## src/rtl/cmac_tx_axis_arbiter_if.sv

```systemverilog
// AXI4-Stream bundle for the CMAC TX arbiter: one instance per source and one toward the MAC.
interface cmac_tx_axis_arbiter_if #(
  parameter int DATA_W = 512,
  parameter int KEEP_W = 64
);
  logic              tvalid;
  logic              tready;
  logic              tlast;
  logic              tuser;
  logic [DATA_W-1:0] tdata;
  logic [KEEP_W-1:0] tkeep;

  modport master (output tvalid, tlast, tuser, tdata, tkeep, input tready);
  modport slave  (input tvalid, tlast, tuser, tdata, tkeep, output tready);
endinterface

```

## src/rtl/cmac_tx_axis_arbiter.sv

```systemverilog
// Packet-level arbiter sharing the CMAC TX AXI4-Stream port between s0 (ERNIC) and s1 (test stream).
// Optional statistics counters are built when CMAC_TX_ARB_STATS_EN is defined.
module cmac_tx_axis_arbiter #(
  parameter int DATA_W        = 512,
  parameter int KEEP_W        = 64,
  parameter int PRIORITY_MODE = 0,
  parameter int MAX_PKT_BEATS = 256
) (
  input  logic                          clk,
  input  logic                          reset,
  input  logic                          tx_enable,
  cmac_tx_axis_arbiter_if.slave         s0_axis,
  cmac_tx_axis_arbiter_if.slave         s1_axis,
  cmac_tx_axis_arbiter_if.master        m_axis,
  output logic [1:0]                    grant,
  output logic                          busy,
  output logic                          bubble_err,
  output logic                          abort_pulse
`ifdef CMAC_TX_ARB_STATS_EN
  ,
  output logic [31:0]                   s0_pkt_cnt,
  output logic [31:0]                   s1_pkt_cnt,
  output logic [31:0]                   abort_cnt,
  output logic [31:0]                   bubble_cnt
`endif
);

  typedef enum logic [2:0] {IDLE, PASS0, PASS1, DRAIN0, DRAIN1} state_t;

  localparam logic [15:0] LAST_BEAT = 16'(MAX_PKT_BEATS - 1);

  state_t      state, state_nxt;
  logic        last_winner, last_winner_nxt;
  logic [15:0] beat_cnt, beat_cnt_nxt;
  logic        in_bubble;

  logic              sel_s1, in_pass, in_drain;
  logic              sel_valid, sel_last, sel_user;
  logic [DATA_W-1:0] sel_data;
  logic [KEEP_W-1:0] sel_keep;
  logic              m_hs, at_limit, pick_s1;

  logic              s0_tready, s1_tready;
  logic              m_tvalid, m_tlast, m_tuser;
  logic [DATA_W-1:0] m_tdata;
  logic [KEEP_W-1:0] m_tkeep;

  assign sel_s1   = (state == PASS1) || (state == DRAIN1);
  assign in_pass  = (state == PASS0) || (state == PASS1);
  assign in_drain = (state == DRAIN0) || (state == DRAIN1);

  assign sel_valid = sel_s1 ? s1_axis.tvalid : s0_axis.tvalid;
  assign sel_last  = sel_s1 ? s1_axis.tlast  : s0_axis.tlast;
  assign sel_user  = sel_s1 ? s1_axis.tuser  : s0_axis.tuser;
  assign sel_data  = sel_s1 ? s1_axis.tdata  : s0_axis.tdata;
  assign sel_keep  = sel_s1 ? s1_axis.tkeep  : s0_axis.tkeep;

  assign m_hs     = in_pass && sel_valid && m_axis.tready;
  // Truncation is flagged whenever the final allowed beat is offered, so tlast/tuser stay stable while tready is low.
  assign at_limit = (beat_cnt == LAST_BEAT) && !sel_last;
  assign pick_s1  = s1_axis.tvalid &&
                    (!s0_axis.tvalid || ((PRIORITY_MODE == 0) && !last_winner));

  assign s0_axis.tready = s0_tready;
  assign s1_axis.tready = s1_tready;
  assign m_axis.tvalid  = m_tvalid;
  assign m_axis.tlast   = m_tlast;
  assign m_axis.tuser   = m_tuser;
  assign m_axis.tdata   = m_tdata;
  assign m_axis.tkeep   = m_tkeep;

  always_ff @(posedge clk or posedge reset) begin
    if (reset) begin
      state       <= IDLE;
      last_winner <= 1'b1;
      beat_cnt    <= '0;
      in_bubble   <= 1'b0;
    end else begin
      state       <= state_nxt;
      last_winner <= last_winner_nxt;
      beat_cnt    <= beat_cnt_nxt;
      in_bubble   <= in_pass && !sel_valid;
    end
  end

  always_comb begin
    state_nxt       = state;
    last_winner_nxt = last_winner;
    beat_cnt_nxt    = beat_cnt;
    case (state)
      IDLE: begin
        if (tx_enable && (s0_axis.tvalid || s1_axis.tvalid))
          state_nxt = pick_s1 ? PASS1 : PASS0;
      end
      PASS0, PASS1: begin
        if (m_hs) begin
          if (sel_last) begin
            state_nxt       = IDLE;
            last_winner_nxt = sel_s1;
            beat_cnt_nxt    = '0;
          end else if (at_limit) begin
            state_nxt    = sel_s1 ? DRAIN1 : DRAIN0;
            beat_cnt_nxt = '0;
          end else begin
            beat_cnt_nxt = beat_cnt + 16'd1;
          end
        end
      end
      DRAIN0, DRAIN1: begin
        if (sel_valid && sel_last) begin
          state_nxt       = IDLE;
          last_winner_nxt = sel_s1;
        end
      end
      default: state_nxt = IDLE;
    endcase
  end

  always_comb begin
    s0_tready   = 1'b0;
    s1_tready   = 1'b0;
    m_tvalid    = 1'b0;
    m_tlast     = 1'b0;
    m_tuser     = 1'b0;
    m_tdata     = '0;
    m_tkeep     = '0;
    grant       = 2'b00;
    busy        = 1'b0;
    bubble_err  = 1'b0;
    abort_pulse = 1'b0;
    case (state)
      PASS0, PASS1: begin
        m_tvalid    = sel_valid;
        m_tdata     = sel_data;
        m_tkeep     = sel_keep;
        m_tlast     = sel_last | (sel_valid & at_limit);
        m_tuser     = sel_user | (sel_valid & at_limit);
        s0_tready   = !sel_s1 && m_axis.tready;
        s1_tready   = sel_s1 && m_axis.tready;
        grant       = sel_s1 ? 2'b10 : 2'b01;
        busy        = 1'b1;
        abort_pulse = m_hs && at_limit;
        bubble_err  = !sel_valid && (beat_cnt != '0) && !in_bubble;
      end
      DRAIN0, DRAIN1: begin
        s0_tready = !sel_s1;
        s1_tready = sel_s1;
        grant     = sel_s1 ? 2'b10 : 2'b01;
        busy      = 1'b1;
      end
      default: ;
    endcase
  end

`ifdef CMAC_TX_ARB_STATS_EN
  // Saturating event counters for ILA visibility; packets count only on a genuine tlast handshake.
  always_ff @(posedge clk or posedge reset) begin
    if (reset) begin
      s0_pkt_cnt <= '0;
      s1_pkt_cnt <= '0;
      abort_cnt  <= '0;
      bubble_cnt <= '0;
    end else begin
      if (m_hs && sel_last && !sel_s1 && (s0_pkt_cnt != '1)) s0_pkt_cnt <= s0_pkt_cnt + 32'd1;
      if (m_hs && sel_last && sel_s1 && (s1_pkt_cnt != '1))  s1_pkt_cnt <= s1_pkt_cnt + 32'd1;
      if (abort_pulse && (abort_cnt != '1))                  abort_cnt  <= abort_cnt + 32'd1;
      if (bubble_err && (bubble_cnt != '1))                  bubble_cnt <= bubble_cnt + 32'd1;
    end
  end
`endif

endmodule

```

## src/flat_wrapper.sv

```systemverilog
// flat-port wrapper written by rule: the top's interface ports become plain ports
module cmac_tx_axis_arbiter_flat 
#(
  parameter int DATA_W        = 512,
  parameter int KEEP_W        = 64,
  parameter int PRIORITY_MODE = 0,
  parameter int MAX_PKT_BEATS = 256
)
  (clk, reset, tx_enable, grant, busy, bubble_err, abort_pulse, s0_axis_tvalid, s0_axis_tlast, s0_axis_tuser, s0_axis_tdata, s0_axis_tkeep, s0_axis_tready, s1_axis_tvalid, s1_axis_tlast, s1_axis_tuser, s1_axis_tdata, s1_axis_tkeep, s1_axis_tready, m_axis_tvalid, m_axis_tlast, m_axis_tuser, m_axis_tdata, m_axis_tkeep, m_axis_tready);
  cmac_tx_axis_arbiter_if #(.DATA_W(DATA_W), .KEEP_W(KEEP_W)) s0_axis_i ();
  cmac_tx_axis_arbiter_if #(.DATA_W(DATA_W), .KEEP_W(KEEP_W)) s1_axis_i ();
  cmac_tx_axis_arbiter_if #(.DATA_W(DATA_W), .KEEP_W(KEEP_W)) m_axis_i ();
  input  logic clk;
  input  logic reset;
  input  logic tx_enable;
  output logic [1:0] grant;
  output logic busy;
  output logic bubble_err;
  output logic abort_pulse;
  input wire logic [$bits(s0_axis_i.tvalid)-1:0] s0_axis_tvalid;
  input wire logic [$bits(s0_axis_i.tlast)-1:0] s0_axis_tlast;
  input wire logic [$bits(s0_axis_i.tuser)-1:0] s0_axis_tuser;
  input wire logic [$bits(s0_axis_i.tdata)-1:0] s0_axis_tdata;
  input wire logic [$bits(s0_axis_i.tkeep)-1:0] s0_axis_tkeep;
  output wire logic [$bits(s0_axis_i.tready)-1:0] s0_axis_tready;
  input wire logic [$bits(s1_axis_i.tvalid)-1:0] s1_axis_tvalid;
  input wire logic [$bits(s1_axis_i.tlast)-1:0] s1_axis_tlast;
  input wire logic [$bits(s1_axis_i.tuser)-1:0] s1_axis_tuser;
  input wire logic [$bits(s1_axis_i.tdata)-1:0] s1_axis_tdata;
  input wire logic [$bits(s1_axis_i.tkeep)-1:0] s1_axis_tkeep;
  output wire logic [$bits(s1_axis_i.tready)-1:0] s1_axis_tready;
  output wire logic [$bits(m_axis_i.tvalid)-1:0] m_axis_tvalid;
  output wire logic [$bits(m_axis_i.tlast)-1:0] m_axis_tlast;
  output wire logic [$bits(m_axis_i.tuser)-1:0] m_axis_tuser;
  output wire logic [$bits(m_axis_i.tdata)-1:0] m_axis_tdata;
  output wire logic [$bits(m_axis_i.tkeep)-1:0] m_axis_tkeep;
  input wire logic [$bits(m_axis_i.tready)-1:0] m_axis_tready;
  assign s0_axis_i.tvalid = s0_axis_tvalid;
  assign s0_axis_i.tlast = s0_axis_tlast;
  assign s0_axis_i.tuser = s0_axis_tuser;
  assign s0_axis_i.tdata = s0_axis_tdata;
  assign s0_axis_i.tkeep = s0_axis_tkeep;
  assign s0_axis_tready = s0_axis_i.tready;
  assign s1_axis_i.tvalid = s1_axis_tvalid;
  assign s1_axis_i.tlast = s1_axis_tlast;
  assign s1_axis_i.tuser = s1_axis_tuser;
  assign s1_axis_i.tdata = s1_axis_tdata;
  assign s1_axis_i.tkeep = s1_axis_tkeep;
  assign s1_axis_tready = s1_axis_i.tready;
  assign m_axis_tvalid = m_axis_i.tvalid;
  assign m_axis_tlast = m_axis_i.tlast;
  assign m_axis_tuser = m_axis_i.tuser;
  assign m_axis_tdata = m_axis_i.tdata;
  assign m_axis_tkeep = m_axis_i.tkeep;
  assign m_axis_i.tready = m_axis_tready;
  cmac_tx_axis_arbiter #(.DATA_W(DATA_W), .KEEP_W(KEEP_W), .PRIORITY_MODE(PRIORITY_MODE), .MAX_PKT_BEATS(MAX_PKT_BEATS)) u_core (.clk(clk), .reset(reset), .tx_enable(tx_enable), .s0_axis(s0_axis_i), .s1_axis(s1_axis_i), .m_axis(m_axis_i), .grant(grant), .busy(busy), .bubble_err(bubble_err), .abort_pulse(abort_pulse));
endmodule
```

## config.mk

```make
export PLATFORM = ihp-sg13g2
export DESIGN_NAME = cmac_tx_axis_arbiter_flat
export DESIGN_NICKNAME = d
export VERILOG_FILES = /design/src/rtl/cmac_tx_axis_arbiter_if.sv /design/src/rtl/cmac_tx_axis_arbiter.sv /design/src/flat_wrapper.sv
export SDC_FILE = /design/constraint.sdc
export NUM_CORES = 1
export LEC_CHECK = 0
export BUFFER_PORTS_ARGS = -buffer_cell sg13g2_buf_2
export CELL_PAD_IN_SITES_DETAIL_PLACEMENT = 0
export CELL_PAD_IN_SITES_GLOBAL_PLACEMENT = 1
export CORE_AREA = 18 18 575 578
export DETAILED_ROUTE_END_ITERATION = 8
export DIE_AREA = 0 0 593 596
export GPL_TIMING_DRIVEN = 0
export PLACE_DENSITY_LB_ADDON = 0.05
export SLEW_MARGIN = 20
export SYNTH_ARGS = -nofsm -noshare
export SYNTH_HDL_FRONTEND = slang
export SYNTH_SLANG_ARGS = --single-unit
```

## constraint.sdc

```tcl
create_clock -name clk -period 1.3 [get_ports clk]
set_input_delay 0.26 -clock clk [delete_from_list [all_inputs] [get_ports clk]]
set_output_delay 0.26 -clock clk [all_outputs]
set_load 0.05 [all_outputs]
```

## ihp-sg13g2_excerpts/config.mk

```make
# Some lines of ihp-sg13g2/config.mk
# A value set with ?= is a default, which the design's own settings replace.
export DONT_USE_CELLS += \
sg13g2_lgcp_1 \
sg13g2_sighold \
sg13g2_slgcp_1 \
sg13g2_dfrbp_2
export MIN_ROUTING_LAYER    ?= Metal2
export MAX_ROUTING_LAYER    ?= Metal5
```

## ihp-sg13g2_excerpts/tech.lef

```lef
# Some lines of ihp-sg13g2/lef/sg13g2_tech.lef
LAYER Metal1
  TYPE ROUTING ;
  DIRECTION HORIZONTAL ;
  PITCH 0.42 ;
  WIDTH 0.16 ;
END Metal1
LAYER Metal2
  TYPE ROUTING ;
  DIRECTION VERTICAL ;
  PITCH 0.48 ;
  WIDTH 0.20 ;
END Metal2
LAYER Metal3
  TYPE ROUTING ;
  DIRECTION HORIZONTAL ;
  PITCH 0.42 ;
  WIDTH 0.20 ;
END Metal3
LAYER Metal4
  TYPE ROUTING ;
  DIRECTION VERTICAL ;
  PITCH 0.48 ;
  WIDTH 0.20 ;
END Metal4
LAYER Metal5
  TYPE ROUTING ;
  DIRECTION HORIZONTAL ;
  PITCH 0.42 ;
  WIDTH 0.20 ;
END Metal5
# Some lines of ihp-sg13g2/lef/sg13g2_stdcell.lef
SITE CoreSite
  CLASS CORE ;
  SIZE 0.48 BY 3.78 ;
END CoreSite
```

## ihp-sg13g2_excerpts/setRC.tcl

```tcl
# Some lines of ihp-sg13g2/setRC.tcl
# Resistance in kohm and capacitance in pF, per um of wire. Final timing uses extracted values instead.
set_layer_rc -layer Metal2 -resistance 2.53519E-03 -capacitance 1.69121E-04
set_layer_rc -layer Metal3 -resistance 1.54329E-03 -capacitance 1.82832E-04
set_layer_rc -layer Metal4 -resistance 6.31424E-04 -capacitance 1.66454E-04
set_layer_rc -layer Metal5 -resistance 6.84051E-04 -capacitance 8.57431E-05
set_wire_rc -signal -resistance 2.07259E-03 -capacitance 1.73072E-04
set_wire_rc -clock -resistance 2.48603E-03 -capacitance 1.44812E-04
```

## ihp-sg13g2_excerpts/cells.lib

```liberty
/* An excerpt, not the whole library; the values are those that the flow read. It holds, for a
   selection of cell families, the type with the most instances after synthesis of run 1. It also
   covers part of the worst setup path after layout of run 1. Delay tables are given for some arcs
   of that path, cut to the rows and columns near its slews and loads. Of an arc's conditions, only
   those that set its delay on the path are kept. Other cells, attributes and tables are omitted. */
/* ihp-sg13g2/lib/sg13g2_stdcell_typ_1p20V_25C.lib */
library (sg13g2_stdcell_typ_1p20V_25C) {
  delay_model : table_lookup;
  capacitive_load_unit (1,pf);
  leakage_power_unit : "1pW";
  time_unit : "1ns";
  voltage_unit : "1V";
  nom_temperature : 25;
  nom_voltage : 1.2;
  operating_conditions (sg13g2_stdcell_typ_1p20V_25C) {
    process : 1;
    temperature : 25;
    voltage : 1.2;
  }
  lu_table_template (TIMING_DELAY_7x7ds1) {
    variable_1 : input_net_transition;
    variable_2 : total_output_net_capacitance;
  }
  cell (sg13g2_a21oi_1) {
    area : 9.072;
    cell_leakage_power : 114.477;
    pin (Y) {
      direction : "output";
      function : "!((A1*A2)+B1)";
      timing () {
        related_pin : "B1";
        timing_sense : negative_unate;
        timing_type : combinational;
        when : "(A1 * !A2)";
        cell_fall (TIMING_DELAY_7x7ds1) {
          index_1 ("0.0186, 0.0966");
          index_2 ("0.001, 0.0234, 0.039");
          values ( \
            "0.0222611, 0.0743531, 0.10908", \
            "0.0440485, 0.120523, 0.158282" \
          );
        }
      }
    }
    pin (A1) {
      direction : "input";
      capacitance : 0.00301392;
    }
    pin (A2) {
      direction : "input";
      capacitance : 0.00304949;
    }
    pin (B1) {
      direction : "input";
      capacitance : 0.00287829;
    }
  }
  cell (sg13g2_buf_2) {
    area : 9.072;
    cell_leakage_power : 181.545;
    pin (X) {
      direction : "output";
      function : "A";
    }
    pin (A) {
      direction : "input";
      capacitance : 0.00261926;
    }
  }
  cell (sg13g2_buf_4) {
    area : 14.5152;
    pin (X) {
      direction : "output";
      function : "A";
      timing () {
        related_pin : "A";
        timing_sense : positive_unate;
        timing_type : combinational;
        cell_rise (TIMING_DELAY_7x7ds1) {
          index_1 ("0.0186, 0.0966");
          index_2 ("0.001, 0.0936");
          values ( \
            "0.0708627, 0.146472", \
            "0.112562, 0.189354" \
          );
        }
      }
    }
    pin (A) {
      direction : "input";
      capacitance : 0.00370215;
    }
  }
  cell (sg13g2_buf_8) {
    area : 23.5872;
    pin (X) {
      direction : "output";
      function : "A";
      timing () {
        related_pin : "A";
        timing_sense : positive_unate;
        timing_type : combinational;
        cell_rise (TIMING_DELAY_7x7ds1) {
          index_1 ("0.0186, 0.0966, 0.174, 0.3294");
          index_2 ("0.001, 0.1872, 0.312");
          values ( \
            "0.0558704, 0.128711, 0.172578", \
            "0.0936785, 0.167695, 0.211413", \
            "0.118276, 0.194256, 0.23788", \
            "0.153844, 0.234287, 0.277558" \
          );
        }
        cell_fall (TIMING_DELAY_7x7ds1) {
          index_1 ("0.0186, 0.0966");
          index_2 ("0.001, 0.1872, 0.312");
          values ( \
            "0.0630408, 0.128584, 0.164302", \
            "0.100198, 0.166951, 0.202729" \
          );
        }
      }
    }
    pin (A) {
      direction : "input";
      capacitance : 0.00856578;
    }
  }
  cell (sg13g2_dfrbpq_2) {
    area : 50.8032;
    pin (Q) {
      direction : "output";
      function : "IQ";
      timing () {
        related_pin : "CLK";
        timing_sense : non_unate;
        timing_type : rising_edge;
        cell_fall (TIMING_DELAY_7x7ds1) {
          index_1 ("0.0186, 0.0966");
          index_2 ("0.001, 0.0468, 0.078");
          values ( \
            "0.166796, 0.229169, 0.264228", \
            "0.204373, 0.266674, 0.301771" \
          );
        }
      }
    }
    pin (CLK) {
      direction : "input";
      capacitance : 0.00277906;
    }
    pin (D) {
      direction : "input";
      capacitance : 0.00142328;
    }
    pin (RESET_B) {
      direction : "input";
      capacitance : 0.00513072;
    }
    ff (IQ,IQN) {
      clear : "RESET_B'";
      clocked_on : "CLK";
      next_state : "D";
    }
  }
  cell (sg13g2_nand2_1) {
    area : 7.2576;
    cell_leakage_power : 81.2456;
    pin (Y) {
      direction : "output";
      function : "!(A*B)";
    }
    pin (A) {
      direction : "input";
      capacitance : 0.00288593;
    }
    pin (B) {
      direction : "input";
      capacitance : 0.00297812;
    }
  }
  cell (sg13g2_nor2b_2) {
    area : 12.7008;
    pin (Y) {
      direction : "output";
      function : "!(A+!B_N)";
      timing () {
        related_pin : "B_N";
        timing_sense : positive_unate;
        timing_type : combinational;
        cell_fall (TIMING_DELAY_7x7ds1) {
          index_1 ("0.0186, 0.0966, 0.174");
          index_2 ("0.001, 0.0468, 0.078");
          values ( \
            "0.0700496, 0.129777, 0.165906", \
            "0.10684, 0.167617, 0.203814", \
            "0.131482, 0.193655, 0.229943" \
          );
        }
      }
    }
    pin (A) {
      direction : "input";
      capacitance : 0.00567165;
    }
    pin (B_N) {
      direction : "input";
      capacitance : 0.00268047;
    }
  }
  cell (sg13g2_o21ai_1) {
    area : 9.072;
    pin (Y) {
      direction : "output";
      function : "!((A1+A2)*B1)";
      timing () {
        related_pin : "A1";
        timing_sense : negative_unate;
        timing_type : combinational;
        cell_rise (TIMING_DELAY_7x7ds1) {
          index_1 ("0.0186, 0.0966");
          index_2 ("0.001, 0.0234");
          values ( \
            "0.0668415, 0.223627", \
            "0.0953483, 0.256032" \
          );
        }
      }
    }
    pin (A1) {
      direction : "input";
      capacitance : 0.00337155;
    }
    pin (A2) {
      direction : "input";
      capacitance : 0.0033406;
    }
    pin (B1) {
      direction : "input";
      capacitance : 0.00320963;
    }
  }
}
```

Use of the excerpt's cells after synthesis of run 1
{"lib_cell": "nand2_1", "count": 1164, "area_um2": 8447.8}
{"lib_cell": "a21oi_1", "count": 591, "area_um2": 5361.6}
{"lib_cell": "buf_2", "count": 126, "area_um2": 1143.1}
{"lib_cell": "buf_4", "count": 58, "area_um2": 841.9}
{"lib_cell": "buf_8", "count": 19, "area_um2": 448.2}
{"lib_cell": "o21ai_1", "count": 13, "area_um2": 117.9}
{"lib_cell": "types not in the excerpt (28)", "count": 166, "area_um2": 2561.8}
{"lib_cell": "total", "count": 2137, "area_um2": 18922.2}

Slew, load and delay along the final worst setup path of run 1
Loads are pin plus wire capacitance. Wire resistance can move a delay away from a plain table lookup.
{"block": "layout_path_start", "path_type": "flip-flop to output port", "launch_clock_arrival_ns": 0.1377}
{"lib_cell": "dfrbpq_2", "pins": "CLK->Q", "edge_in_out": "rise->fall", "wire_delay_in_ns": 0.0000, "input_slew_ns": 0.0240, "fanout": 2, "load_cap_pF": 0.0197, "arc_delay_ns": 0.1945}
{"lib_cell": "buf_8", "pins": "A->X", "edge_in_out": "fall->fall", "wire_delay_in_ns": 0.0005, "input_slew_ns": 0.0428, "fanout": 2, "load_cap_pF": 0.0222, "arc_delay_ns": 0.0821}
{"lib_cell": "buf_16", "pins": "A->X", "edge_in_out": "fall->fall", "wire_delay_in_ns": 0.0002, "input_slew_ns": 0.0243, "fanout": 3, "load_cap_pF": 0.0200, "arc_delay_ns": 0.0692}
{"lib_cell": "nor2b_2", "pins": "B_N->Y", "edge_in_out": "fall->fall", "wire_delay_in_ns": 0.0004, "input_slew_ns": 0.0199, "fanout": 2, "load_cap_pF": 0.0080, "arc_delay_ns": 0.0797}
{"lib_cell": "o21ai_1", "pins": "A1->Y", "edge_in_out": "fall->rise", "wire_delay_in_ns": 0.0001, "input_slew_ns": 0.0296, "fanout": 1, "load_cap_pF": 0.0133, "arc_delay_ns": 0.1573}
{"lib_cell": "buf_8", "pins": "A->X", "edge_in_out": "rise->rise", "wire_delay_in_ns": 0.0003, "input_slew_ns": 0.1609, "fanout": 3, "load_cap_pF": 0.0631, "arc_delay_ns": 0.1377}
{"lib_cell": "buf_16", "pins": "A->X", "edge_in_out": "rise->rise", "wire_delay_in_ns": 0.0029, "input_slew_ns": 0.0486, "fanout": 2, "load_cap_pF": 0.0249, "arc_delay_ns": 0.0751}
{"lib_cell": "buf_16", "pins": "A->X", "edge_in_out": "rise->rise", "wire_delay_in_ns": 0.0005, "input_slew_ns": 0.0214, "fanout": 7, "load_cap_pF": 0.1185, "arc_delay_ns": 0.0770}
{"lib_cell": "buf_4", "pins": "A->X", "edge_in_out": "rise->rise", "wire_delay_in_ns": 0.0011, "input_slew_ns": 0.0414, "fanout": 3, "load_cap_pF": 0.0789, "arc_delay_ns": 0.1432}
{"lib_cell": "buf_16", "pins": "A->X", "edge_in_out": "rise->rise", "wire_delay_in_ns": 0.0048, "input_slew_ns": 0.0948, "fanout": 8, "load_cap_pF": 0.1063, "arc_delay_ns": 0.1128}
{"lib_cell": "buf_4", "pins": "A->X", "edge_in_out": "rise->rise", "wire_delay_in_ns": 0.0027, "input_slew_ns": 0.0418, "fanout": 3, "load_cap_pF": 0.0339, "arc_delay_ns": 0.1099}
{"lib_cell": "buf_8", "pins": "A->X", "edge_in_out": "rise->rise", "wire_delay_in_ns": 0.0005, "input_slew_ns": 0.0494, "fanout": 8, "load_cap_pF": 0.0652, "arc_delay_ns": 0.0951}
{"lib_cell": "a21oi_1", "pins": "B1->Y", "edge_in_out": "rise->fall", "wire_delay_in_ns": 0.0019, "input_slew_ns": 0.0452, "fanout": 1, "load_cap_pF": 0.0058, "arc_delay_ns": 0.0425}
{"lib_cell": "buf_4", "pins": "A->X", "edge_in_out": "fall->fall", "wire_delay_in_ns": 0.0000, "input_slew_ns": 0.0536, "fanout": 1, "load_cap_pF": 0.0569, "arc_delay_ns": 0.1175}
{"block": "layout_path_end", "arrival_ns": 1.6484, "t_required_ns": 1.0400, "setup_slack_ns": -0.6084}

==> flow_summary.rst, run 1 <==
.. list-table::
   :header-rows: 1

   * - Metric
     - Value
   * - Cells after DPL
     - 4,083
   * - Hold-fix buffers at CTS
     - 0
   * - Worst path arrival time
     - 1650 ps
   * - Max-capacitance violation count
     - 0
   * - Area used by multi-input combinational logic
     - 18,900 um^2
   * - Syn nets
     - 3,299
   * - Max_slew headroom
     - 86.7%
   * - Largest stage delay on the critical path
     - 190 ps
   * - Fraction of layout instances using a drive strength above 1
     - 71.6%
   * - Hold violation count in the final report
     - 0
   * - Storage cell area
     - 1030 um^2
   * - Metal3 routed wirelength
     - 148,000 um
   * - Detail Placement HPWL
     - 285,000 um
   * - DR vias
     - 23,300
   * - Wire length reported by the detailed router
     - 304,000 um
   * - Library cell used as clock root buffer
     - sg13g2_buf_16
   * - Pin count of the biggest net entering global routing
     - 9
   * - Worst-skew pair later-pin latency
     - 140 ps
   * - CP startpoint kind
     - flop
   * - Number of buffer cells added on primary ports
     - 1,743
   * - Number of setup violations in the final report
     - 606
   * - Cells taking the most area after synthesis
     - sg13g2_nand2_1 (45%), sg13g2_a21oi_1 (28%), sg13g2_buf_2 (6.0%)
   * - R2R Path End
     - u_core.state[0]
   * - Highest-delay cell along the critical path
     - sg13g2_dfrbpq_2
   * - Final max-slew violation count
     - 0
   * - Antenna-violating nets left
     - 0
   * - Critical register-to-register path startpoint
     - u_core.state[1]
   * - Critical path capture point type
     - output pin
   * - Metal4 Wirelength
     - 4600 um
   * - Sinks on the clock net
     - 21
   * - Actual slew at the worst max-slew pin
     - 332 ps
   * - Unrepaired setup endpoints after global routing
     - true
   * - Unique masters post-synth
     - 34
   * - Cell-by-cell listing of the critical path
     - buf_8 > buf_16 > nor2b_2 > o21ai_1 > buf_8 > buf_16 > buf_16 > buf_4 > buf_16 > buf_4 > buf_8 > a21oi_1 > buf_4
   * - Vias in the first global route
     - 24,700
   * - # IOs
     - 1,748
   * - Final critical-path share of the clock period
     - 147%
   * - Fin Clk Skew
     - 2.31 ps
   * - Number of search-and-repair iterations in the first detailed-routing pass
     - 4
   * - CP dominant cell by count
     - sg13g2_buf_16
   * - WHS Path Cells
     - 2
   * - Violated checks
     - setup timing
   * - Endpoint, Worst Hold
     - u_core.last_winner
   * - Setup slack of the critical path after layout
     - -608 ps
   * - Total congestion overflow after global routing
     - 0
   * - Initial standard-cell utilization of the core
     - 6.12%
   * - Flip-flop and latch count after synthesis
     - 21
   * - Reg2reg path depth
     - 17
   * - Biggest fanout along the worst timing path
     - 8
   * - Syn Std Cell Area
     - 18,900 um^2
   * - Vias per cell
     - 5.56
   * - Filler cell count
     - 23,200
   * - CTS tree
     - built
   * - Max Buffers Root-to-Sink
     - 2
   * - Fmax
     - 0.524 GHz
   * - Number of warnings issued by yosys
     - 1
   * - # rows
     - 147
   * - Synth-to-Final Area Change
     - 190%
   * - R2r setup slk
     - -390 ps
   * - Number of standard cells in the final layout excluding fillers
     - 4,184
   * - Sequential area share after synthesis
     - 5.44%
   * - Floorplan die area
     - 353,000 um^2
   * - Outcome
     - finished with violations
   * - Fraction of synthesized cell area taken by the top area cell type
     - 44.6%
   * - Number of H-tree levels
     - 2
   * - Required time of the worst setup path
     - 1040 ps
   * - Detailed Route Iter0 Violations
     - 1,593
   * - Final routed wire length divided by cell count
     - 72.6 um
   * - Gp weighted congestion
     - 0.656
   * - Die Span Y
     - 596 um
   * - Clock-pin transition on the worst setup and hold timing paths
     - 30 ps
   * - Flip-flop cell with the highest count after synthesis
     - sg13g2_dfrbpq_1
   * - Post-route minimum period
     - 1910 ps
   * - Overall routing resource usage
     - 10.5%
   * - Instance count of the mapped netlist
     - 2,137
   * - Cell type with the highest aggregate area in the netlist
     - sg13g2_nand2_1
   * - Core area
     - 309,000 um^2
   * - Avg Synthesized Cell Area
     - 8.85 um^2
   * - Max-fanout violation count
     - 0
   * - Number of well-tap cells placed
     - 0
   * - Crit path kind
     - reg2out
   * - Number of nets in the finished design
     - 5,342
   * - Type of the most critical hold path
     - reg2reg
   * - Global-route wire length before repair
     - 359,000 um
   * - Worst hold start
     - u_core.last_winner
   * - Number of buffers inserted during clock tree synthesis
     - 5
   * - Wl on Metal2
     - 150,000 um
   * - Number of DRC violations after detailed routing
     - 0
   * - Chip width
     - 593 um
   * - Initial antenna violation count
     - 101
-- critical path, delay by kind of cell (launching register included) --
| kind | cells | cell delay, ps |
|---|---|---|
| compound gates | 2 | 200 |
| buf+inv | 10 | 1030 |
| flops | 1 | 190 |
| simple gates | 1 | 80 |
-- routing by layer --
| metal | share of wire [%] | GRT usage, % | vias up |
|---|---|---|---|
| Metal5 | 0.36 | 0 | - |
| Metal4 | 1.5 | 0.0467 | 138 |
| Metal3 | 49 | 18.8 | 553 |
| Metal2 | 50 | 23.6 | 11500 |
| Metal1 | - | - | 11100 |
-- worst max-delay path by stage --
stage / start / to / slack [ps]
6_report: u_core.state[1] / m_axis_tdata[492] / -610
5_1_grt: u_core.state[1] / m_axis_tdata[454] / -760
4_1_cts: u_core.state[1] / m_axis_tdata[454] / -700
3_5_place_dp: u_core.state[0] / m_axis_tdata[454] / -2010
3_3_place_gp: u_core.state[0] / m_axis_tdata[425] / -800
2_1_floorplan: u_core.state[1] / m_axis_tdata[286] / -120
-- logic make-up after synthesis --
kind of cell | Yosys count | share of synthesized area [%]
DFF | 21 | 5.44
muxes | 3 | 0.288
buffers and inverters | 244 | 15.0
and+or+nand+nor | 1244 | 48.9
AOI/OAI and AO/OA | 617 | 29.8
xor gates and xnor gates | 8 | 0.614
-- cells in the final DEF (no fill, tap or decap), types with 4 or more instances in the layout --
cell             instances
sg13g2_buf_2          1350
sg13g2_nand2_1         936
sg13g2_buf_8           585
sg13g2_a21oi_2         543
sg13g2_nand2_2         228
sg13g2_buf_16          144
sg13g2_buf_4           127
sg13g2_buf_1            66
sg13g2_a21oi_1          49
sg13g2_dfrbpq_1         18
sg13g2_o21ai_1          13
sg13g2_inv_1            13
sg13g2_and2_1           11
sg13g2_nor2_1           11
sg13g2_nand3_1          10
sg13g2_nand2b_1          9
sg13g2_xor2_1            8
sg13g2_a21o_1            7
sg13g2_nor4_1            7
sg13g2_nand4_1           7
sg13g2_a22oi_1           4
-- cells in the mapped netlist, types with 3 or more instances --
cell	n
sg13g2_nand2_1	1164
sg13g2_a21oi_1	591
sg13g2_buf_2	126
sg13g2_buf_4	58
sg13g2_buf_1	25
sg13g2_dfrbpq_1	21
sg13g2_buf_8	19
sg13g2_o21ai_1	13
sg13g2_nor2_1	12
sg13g2_and2_1	11
sg13g2_inv_1	10
sg13g2_nand3_1	10
sg13g2_nand2b_1	9
sg13g2_nor4_1	8
sg13g2_xor2_1	8
sg13g2_a21o_1	7
sg13g2_nand4_1	7
sg13g2_nor2b_1	5
sg13g2_a22oi_1	4
sg13g2_and4_1	3
sg13g2_buf_16	3
sg13g2_mux2_1	3
sg13g2_nor3_1	3
sg13g2_or4_2	3
-- flip-flops by register name, indices dropped and copies added (netlist names) --
signal	cells
u_core.last_winner	1
u_core.in_bubble	1
u_core.state	3
u_core.beat_cnt	16
-- final cells by class --
type                    instances  share of cell area, %
diodes                          3                 0.0297
plain buffers                 222                   9.32
clock buffers                   5                  0.413
clock inverters                 3                 0.0297
inverters                      13                  0.188
multi-input cells            1872                   34.3
flip-flops and latches         21                   1.88
repair buffers               2045                   53.8
-- repair_timing --
item | CTS | global route
endpoints found under the setup margin | 607 | 606
endpoints found under the hold margin | 0 | 0
pin swaps | 99 | 100
setup buffers | 30 | 70
gates resized for setup | 1341 | 843
-- metrics by stage --
stage	util [%]	setup TNS, ps	setup WS (ps)	cell area (um^2)	hold WS (ps)
floorplan	-	-28820	-122	20900	265
global placement	11.9	-313050	-801	36700	297
detailed placement	12.4	-889400	-2010	38200	291
CTS	15.4	-359150	-697	47600	299
global route	17.8	-382520	-757	54900	320
finish	17.8	-286480	-608	54900	297
Power of run 1 is left out: the tool's default activity adds up to more than one toggle a clock period on the data nets, which glitch-free logic cannot reach.
==> inputs of run 2 (changes only) <==
--- a/constraint.sdc
+++ b/constraint.sdc
@@ -3,2 +3,2 @@
 set_output_delay 0.26 -clock clk [all_outputs]
-set_load 0.05 [all_outputs]
+set_load 0.02 [all_outputs]
==> flow_summary.rst, run 2 (synthesis results as in run 1) <==
.. list-table::
   :header-rows: 1

   * - Metric
     - Value
   * - Fin Clk Skew
     - 2.50 ps
   * - Final routed wire length divided by cell count
     - 72.4 um
   * - # IOs
     - 1,748
   * - Core area
     - 309,000 um^2
   * - Vias per cell
     - 5.54
   * - Chip width
     - 593 um
   * - Global-route wire length before repair
     - 356,000 um
   * - Storage cell area
     - 1030 um^2
   * - Number of standard cells in the final layout excluding fillers
     - 4,155
   * - Commonest non-fill, non-tap cells in the layout
     - sg13g2_buf_2 (1,649), sg13g2_nand2_1 (920), sg13g2_a21oi_1 (365)
   * - Setup slack of the critical path after layout
     - -637 ps
   * - Area used by multi-input combinational logic
     - 17,200 um^2
   * - Number of well-tap cells placed
     - 0
   * - Number of setup violations in the final report
     - 605
   * - Floorplan die area
     - 353,000 um^2
   * - Overall routing resource usage
     - 10.4%
   * - Largest stage delay on the critical path
     - 200 ps
   * - Antenna-violating nets left
     - 0
   * - Max Buffers Root-to-Sink
     - 2
   * - Highest-delay cell along the critical path
     - sg13g2_dfrbpq_2
   * - Cell-by-cell listing of the critical path
     - xor2_1 > nand2_2 > inv_8 > buf_16 > buf_16 > buf_16 > buf_16 > buf_16 > buf_1 > buf_8 > buf_8 > nand2_2 > a21oi_2 > buf_8
   * - Vias in the first global route
     - 24,800
   * - Type of the most critical hold path
     - reg2reg
   * - Largest register FFs
     - 16
   * - CP dominant cell by count
     - sg13g2_buf_16
   * - Filler cell count
     - 23,700
   * - Violated checks
     - fanout limit, setup timing
   * - Library cell used as clock root buffer
     - sg13g2_buf_16
   * - Detailed Route Iter0 Violations
     - 1,386
   * - Wire length reported by the detailed router
     - 301,000 um
   * - Number of buffers inserted during clock tree synthesis
     - 5
   * - Required time of the worst setup path
     - 1040 ps
   * - Initial antenna violation count
     - 82
   * - Crit path kind
     - reg2out
   * - Worst path arrival time
     - 1680 ps
   * - # rows
     - 147
   * - Number of search-and-repair iterations in the first detailed-routing pass
     - 5
   * - Number of buffer cells added on primary ports
     - 1,743
   * - Unrepaired setup endpoints after global routing
     - true
   * - Maximum VDD drop
     - 28.7 mV
   * - Actual slew at the worst max-slew pin
     - 287 ps
   * - Post-route standard cell area excluding fillers
     - 47,800 um^2
   * - Hold violation count in the final report
     - 0
   * - Max_slew headroom
     - 88.5%
   * - Hold-fix buffers at CTS
     - 0
   * - Registers with the highest flip-flop counts
     - u_core.beat_cnt (16), u_core.state (3)
   * - Fraction of layout instances using a drive strength above 1
     - 64.2%
   * - Die Span Y
     - 596 um
   * - Gp weighted congestion
     - 0.654
   * - Overall power
     - 65.6 mW
   * - Worst Hold Margin
     - 323 ps
   * - Max-capacitance violation count
     - 0
   * - Cells after DPL
     - 4,083
   * - Total congestion overflow after global routing
     - 0
   * - Cell area reported after detailed placement
     - 36,200 um^2
   * - Pin count of the biggest net entering global routing
     - 9
   * - Critical path capture point type
     - output pin
   * - Final critical-path share of the clock period
     - 149%
   * - Most common cell after layout, fill and taps aside
     - sg13g2_buf_2
   * - Synth-to-Final Area Change
     - 153%
   * - Max-fanout violation count
     - 2
   * - CTS tree
     - built
   * - Worst-skew pair later-pin latency
     - 140 ps
   * - Clock-pin transition on the worst setup and hold timing paths
     - 20 ps
   * - Outcome
     - finished with violations
   * - Initial standard-cell utilization of the core
     - 6.12%
   * - Number of nets in the finished design
     - 5,312
   * - Post-route minimum period
     - 1940 ps
   * - Fmax
     - 0.516 GHz
   * - Number of H-tree levels
     - 2
   * - Detail Placement HPWL
     - 284,000 um
   * - CP startpoint kind
     - flop
   * - Number of DRC violations after detailed routing
     - 0
   * - DR vias
     - 23,000
   * - Lkg Pwr
     - 16,600 nW
   * - Biggest fanout along the worst timing path
     - 9
   * - Sinks on the clock net
     - 21
   * - Final max-slew violation count
     - 0
   * - Reg with most FFs
     - u_core.beat_cnt
   * - Power density of the placed cells
     - 1370 nW/um^2
-- run 2: per-stage QoR --
| stage | setup TNS [ps] | worst slack [ps] | utilization [%] |
|---|---|---|---|
| 5_1_grt | -400050 | -817 | 15.5 |
| 4_1_cts | -365450 | -755 | 13.5 |
| 6_report | -280460 | -637 | 15.5 |
| 3_3_place_gp | -335410 | -967 | 11.2 |
| 2_1_floorplan | 0 | 18.5 | - |
| 3_5_place_dp | -865410 | -2050 | 11.7 |
-- run 2: area by class of cell --
type,instances,share of cell area (%)
clock inverters,3,0.0342
inverters,13,0.186
clock buffers,5,0.474
plain buffers,224,9.46
multi-input cells,1872,36.0
diodes,4,0.0455
flip-flops and latches,21,2.16
repair buffers,2013,51.7
-- run 2: report_power, final --
| part | switching [mW] | internal, mW |
|---|---|---|
| combinational | 33.7 | 29.9 |
| clock | 0.270 | 0.568 |
| sequential | 0.0706 | 1.09 |
-- run 2: critical path, delay by kind of cell (launching register included) --
| family | cells | cell delay [ps] |
|---|---|---|
| xor gates and xnor gates | 1 | 130 |
| DFF | 1 | 200 |
| buffers and inverters | 10 | 780 |
| AOI/OAI and AO/OA | 1 | 120 |
| and+or+nand+nor | 2 | 280 |
-- run 2: what timing repair did --
action / in CTS / in global routing
endpoints found under the hold margin: 0 / 0
endpoints found under the setup margin: 607 / 606
resized for setup: 786 / 735
setup buffers: 26 / 41
pin swaps: 83 / 159
-- run 2: metal layers --
layer / up-vias / part of all wire, % / global-route usage [%] / wire length [um]
Metal4: 92 / 1.1 / 0.0455 / 3170
Metal1: 11000 / - / - / -
Metal5: - / 0.22 / 0 / 668
Metal2: 11500 / 51 / 23.7 / 152000
Metal3: 453 / 48 / 18.3 / 145000
-- run 2: worst paths after layout --
kind	from	end	slack [ps]	depth (start not counted)
max	u_core.state[2]	m_axis_tkeep[26]	-640	14
min	u_core.last_winner	u_core.last_winner	320	2
max reg2reg	u_core.state[1]	u_core.beat_cnt[15]	-280	10
min reg2reg	u_core.last_winner	u_core.last_winner	320	2
max in group asynchronous	reset	u_core.beat_cnt[5]	320	4
min in group asynchronous	reset	u_core.state[1]	630	3
Note: power is estimated with default switching activity, not from simulation.
==> inputs of run 3 (changes only) <==
BUFFER_PORTS_ARGS = not set   (was -buffer_cell sg13g2_buf_2)
CORE_AREA = 18 18 580 583   (was 18 18 575 578)
DIE_AREA = 0 0 598 601   (was 0 0 593 596)
DONT_BUFFER_PORTS = 1   (was not set)
PLACE_DENSITY_LB_ADDON = 0.1   (was 0.05)
==> flow_summary.rst, run 3 (synthesis results as in run 1) <==
.. list-table::
   :header-rows: 1

   * - Metric
     - Value
   * - Metal3 routed wirelength
     - 134,000 um
   * - Final max-slew violation count
     - 0
   * - DR vias
     - 18,100
   * - R2R Path End
     - u_core.beat_cnt[10]
   * - # rows
     - 149
   * - R2r setup slk
     - -290 ps
   * - Worst path arrival time
     - 1660 ps
   * - Type of the most critical hold path
     - reg2reg
   * - Number of search-and-repair iterations in the first detailed-routing pass
     - 5
   * - Outcome
     - finished with violations
   * - Detail Placement HPWL
     - 264,000 um
   * - Global-route wire length before repair
     - 324,000 um
   * - Registers with the highest flip-flop counts
     - u_core.beat_cnt (16), u_core.state (3)
   * - Fmax
     - 0.520 GHz
   * - Fraction of layout instances using a drive strength above 1
     - 54.9%
   * - Vias in the first global route
     - 17,900
   * - Floorplan die area
     - 359,000 um^2
   * - Number of buffer cells added on primary ports
     - 0
   * - Pin count of the biggest net entering global routing
     - 9
   * - Max Buffers Root-to-Sink
     - 2
   * - Gp weighted congestion
     - 0.742
   * - Highest Signal Layer
     - Metal5
   * - Max-capacitance violation count
     - 0
   * - Critical path capture point type
     - output pin
   * - Number of buffers inserted during clock tree synthesis
     - 5
   * - Endpoint, Worst Hold
     - u_core.last_winner
   * - Required time of the worst setup path
     - 1040 ps
   * - Initial standard-cell utilization of the core
     - 5.98%
   * - Post-route minimum period
     - 1920 ps
   * - Max-fanout violation count
     - 0
   * - Chip width
     - 598 um
   * - Overall routing resource usage
     - 9.54%
   * - Most common cell after layout, fill and taps aside
     - sg13g2_nand2_1
   * - Number of well-tap cells placed
     - 0
   * - Actual slew at the worst max-slew pin
     - 503 ps
   * - Wire length reported by the detailed router
     - 280,000 um
   * - Unrepaired setup endpoints after global routing
     - true
   * - Crit path kind
     - reg2out
   * - Filler cell count
     - 23,900
   * - CP startpoint kind
     - flop
   * - Critical register-to-register path startpoint
     - u_core.state[1]
   * - Max_slew headroom
     - 79.9%
   * - Clock-pin transition on the worst setup and hold timing paths
     - 20 ps
   * - Reg with most FFs
     - u_core.beat_cnt
   * - Total congestion overflow after global routing
     - 0
   * - Worst-skew pair later-pin latency
     - 140 ps
   * - Synth-to-Final Area Change
     - 98.0%
   * - Detailed Route Iter0 Violations
     - 1,428
   * - Initial antenna violation count
     - 46
   * - Number of nets in the finished design
     - 3,669
   * - Setup slack of the critical path after layout
     - -621 ps
   * - Core area
     - 316,000 um^2
   * - Wl on Metal2
     - 134,000 um
   * - Hold violation count in the final report
     - 0
   * - Worst hold start
     - u_core.last_winner
   * - Commonest non-fill, non-tap cells in the layout
     - sg13g2_nand2_1 (856), sg13g2_a21oi_2 (531), sg13g2_nand2_2 (308)
   * - CTS tree
     - built
   * - Biggest fanout along the worst timing path
     - 8
   * - Violated checks
     - setup timing
   * - Largest register FFs
     - 16
   * - Area used by multi-input combinational logic
     - 19,100 um^2
   * - Metal4 Wirelength
     - 9310 um
   * - Vias per cell
     - 7.19
   * - # IOs
     - 1,748
   * - Utilization after layout
     - 11.8%
   * - Fin Clk Skew
     - 2.43 ps
   * - Die Span Y
     - 601 um
   * - Sinks on the clock net
     - 21
   * - Final critical-path share of the clock period
     - 148%
   * - Number of H-tree levels
     - 2
   * - Storage cell area
     - 1030 um^2
   * - Reg2reg path depth
     - 11
   * - WHS Path Cells
     - 2
   * - Number of DRC violations after detailed routing
     - 0
   * - Antenna-violating nets left
     - 0
   * - Number of setup violations in the final report
     - 606
   * - Library cell used as clock root buffer
     - sg13g2_buf_16
   * - Final routed wire length divided by cell count
     - 111 um
run 3: cell count changes in the layout (fill, tap and decap cells not counted), sizes merged:
cell       before  now
antennanp       4   10
buf          2242  599
run 3: routing by layer:
layer	track usage, %	up-vias
Metal2	20.9	9528
Metal3	16.6	760
Metal5	0.278	-
Metal4	0.769	106
Metal1	-	7701
run 3: metrics by stage:
stage          setup slack, ps  hold WS, ps  std cells  cell area (um^2)  TNS [ps]
3_5_place_dp             -2140          295       2340             20400   -882130
4_1_cts                   -702          296       2417             31900   -325640
5_1_grt                   -743          313       2518             37500   -366370
3_3_place_gp             -1040          293       2137             18900   -342030
2_1_floorplan             18.5          265       2137             18900         0
6_report                  -621          292       2518             37500   -272450
run 3: how the worst max path moves through the flow:
stage | startpoint | endpoint | slack [ps] | cells past startpoint
finish | u_core.state[1] | m_axis_tdata[481] | -620 | 15
global route | u_core.state[1] | m_axis_tdata[293] | -740 | 14
CTS | u_core.state[1] | m_axis_tdata[298] | -700 | 12
detailed placement | u_core.state[2] | m_axis_tdata[477] | -2140 | 12
global placement | u_core.state[0] | m_axis_tdata[7] | -1040 | 8
floorplan | s0_axis_tvalid | abort_pulse | 20 | 7
run 3: final cells by class:
type	count	share of cell area (%)
multi-input combinational	1872	51.0
timing repair buffer	385	29.5
antenna	10	0.145
buffer	209	15.7
sequential	21	2.76
clock inverter	3	0.0436
inverter	13	0.276
clock buffer	5	0.605
run 3: critical path: stages (launching register included):
cell and delay (ps):
sg13g2_dfrbpq_2 200, sg13g2_buf_8 80, sg13g2_buf_16 60, sg13g2_nor2b_2 100, sg13g2_o21ai_1 80, sg13g2_buf_4 90, sg13g2_buf_16 70, sg13g2_buf_16 70
sg13g2_buf_16 80, sg13g2_buf_16 70, sg13g2_buf_16 80, sg13g2_buf_16 80, sg13g2_buf_16 80, sg13g2_buf_8 80, sg13g2_buf_16 70, sg13g2_a21oi_2 210
run 3: repair_timing:
item / 4_1_cts / 5_1_grt
pin swaps: 243 / 176
setup buffers: 73 / 115
resized for setup: 1463 / 555
hold buffers: 0 / 0
setup endpoints to repair: 607 / 606
Power of run 3 is left out for the same reason.
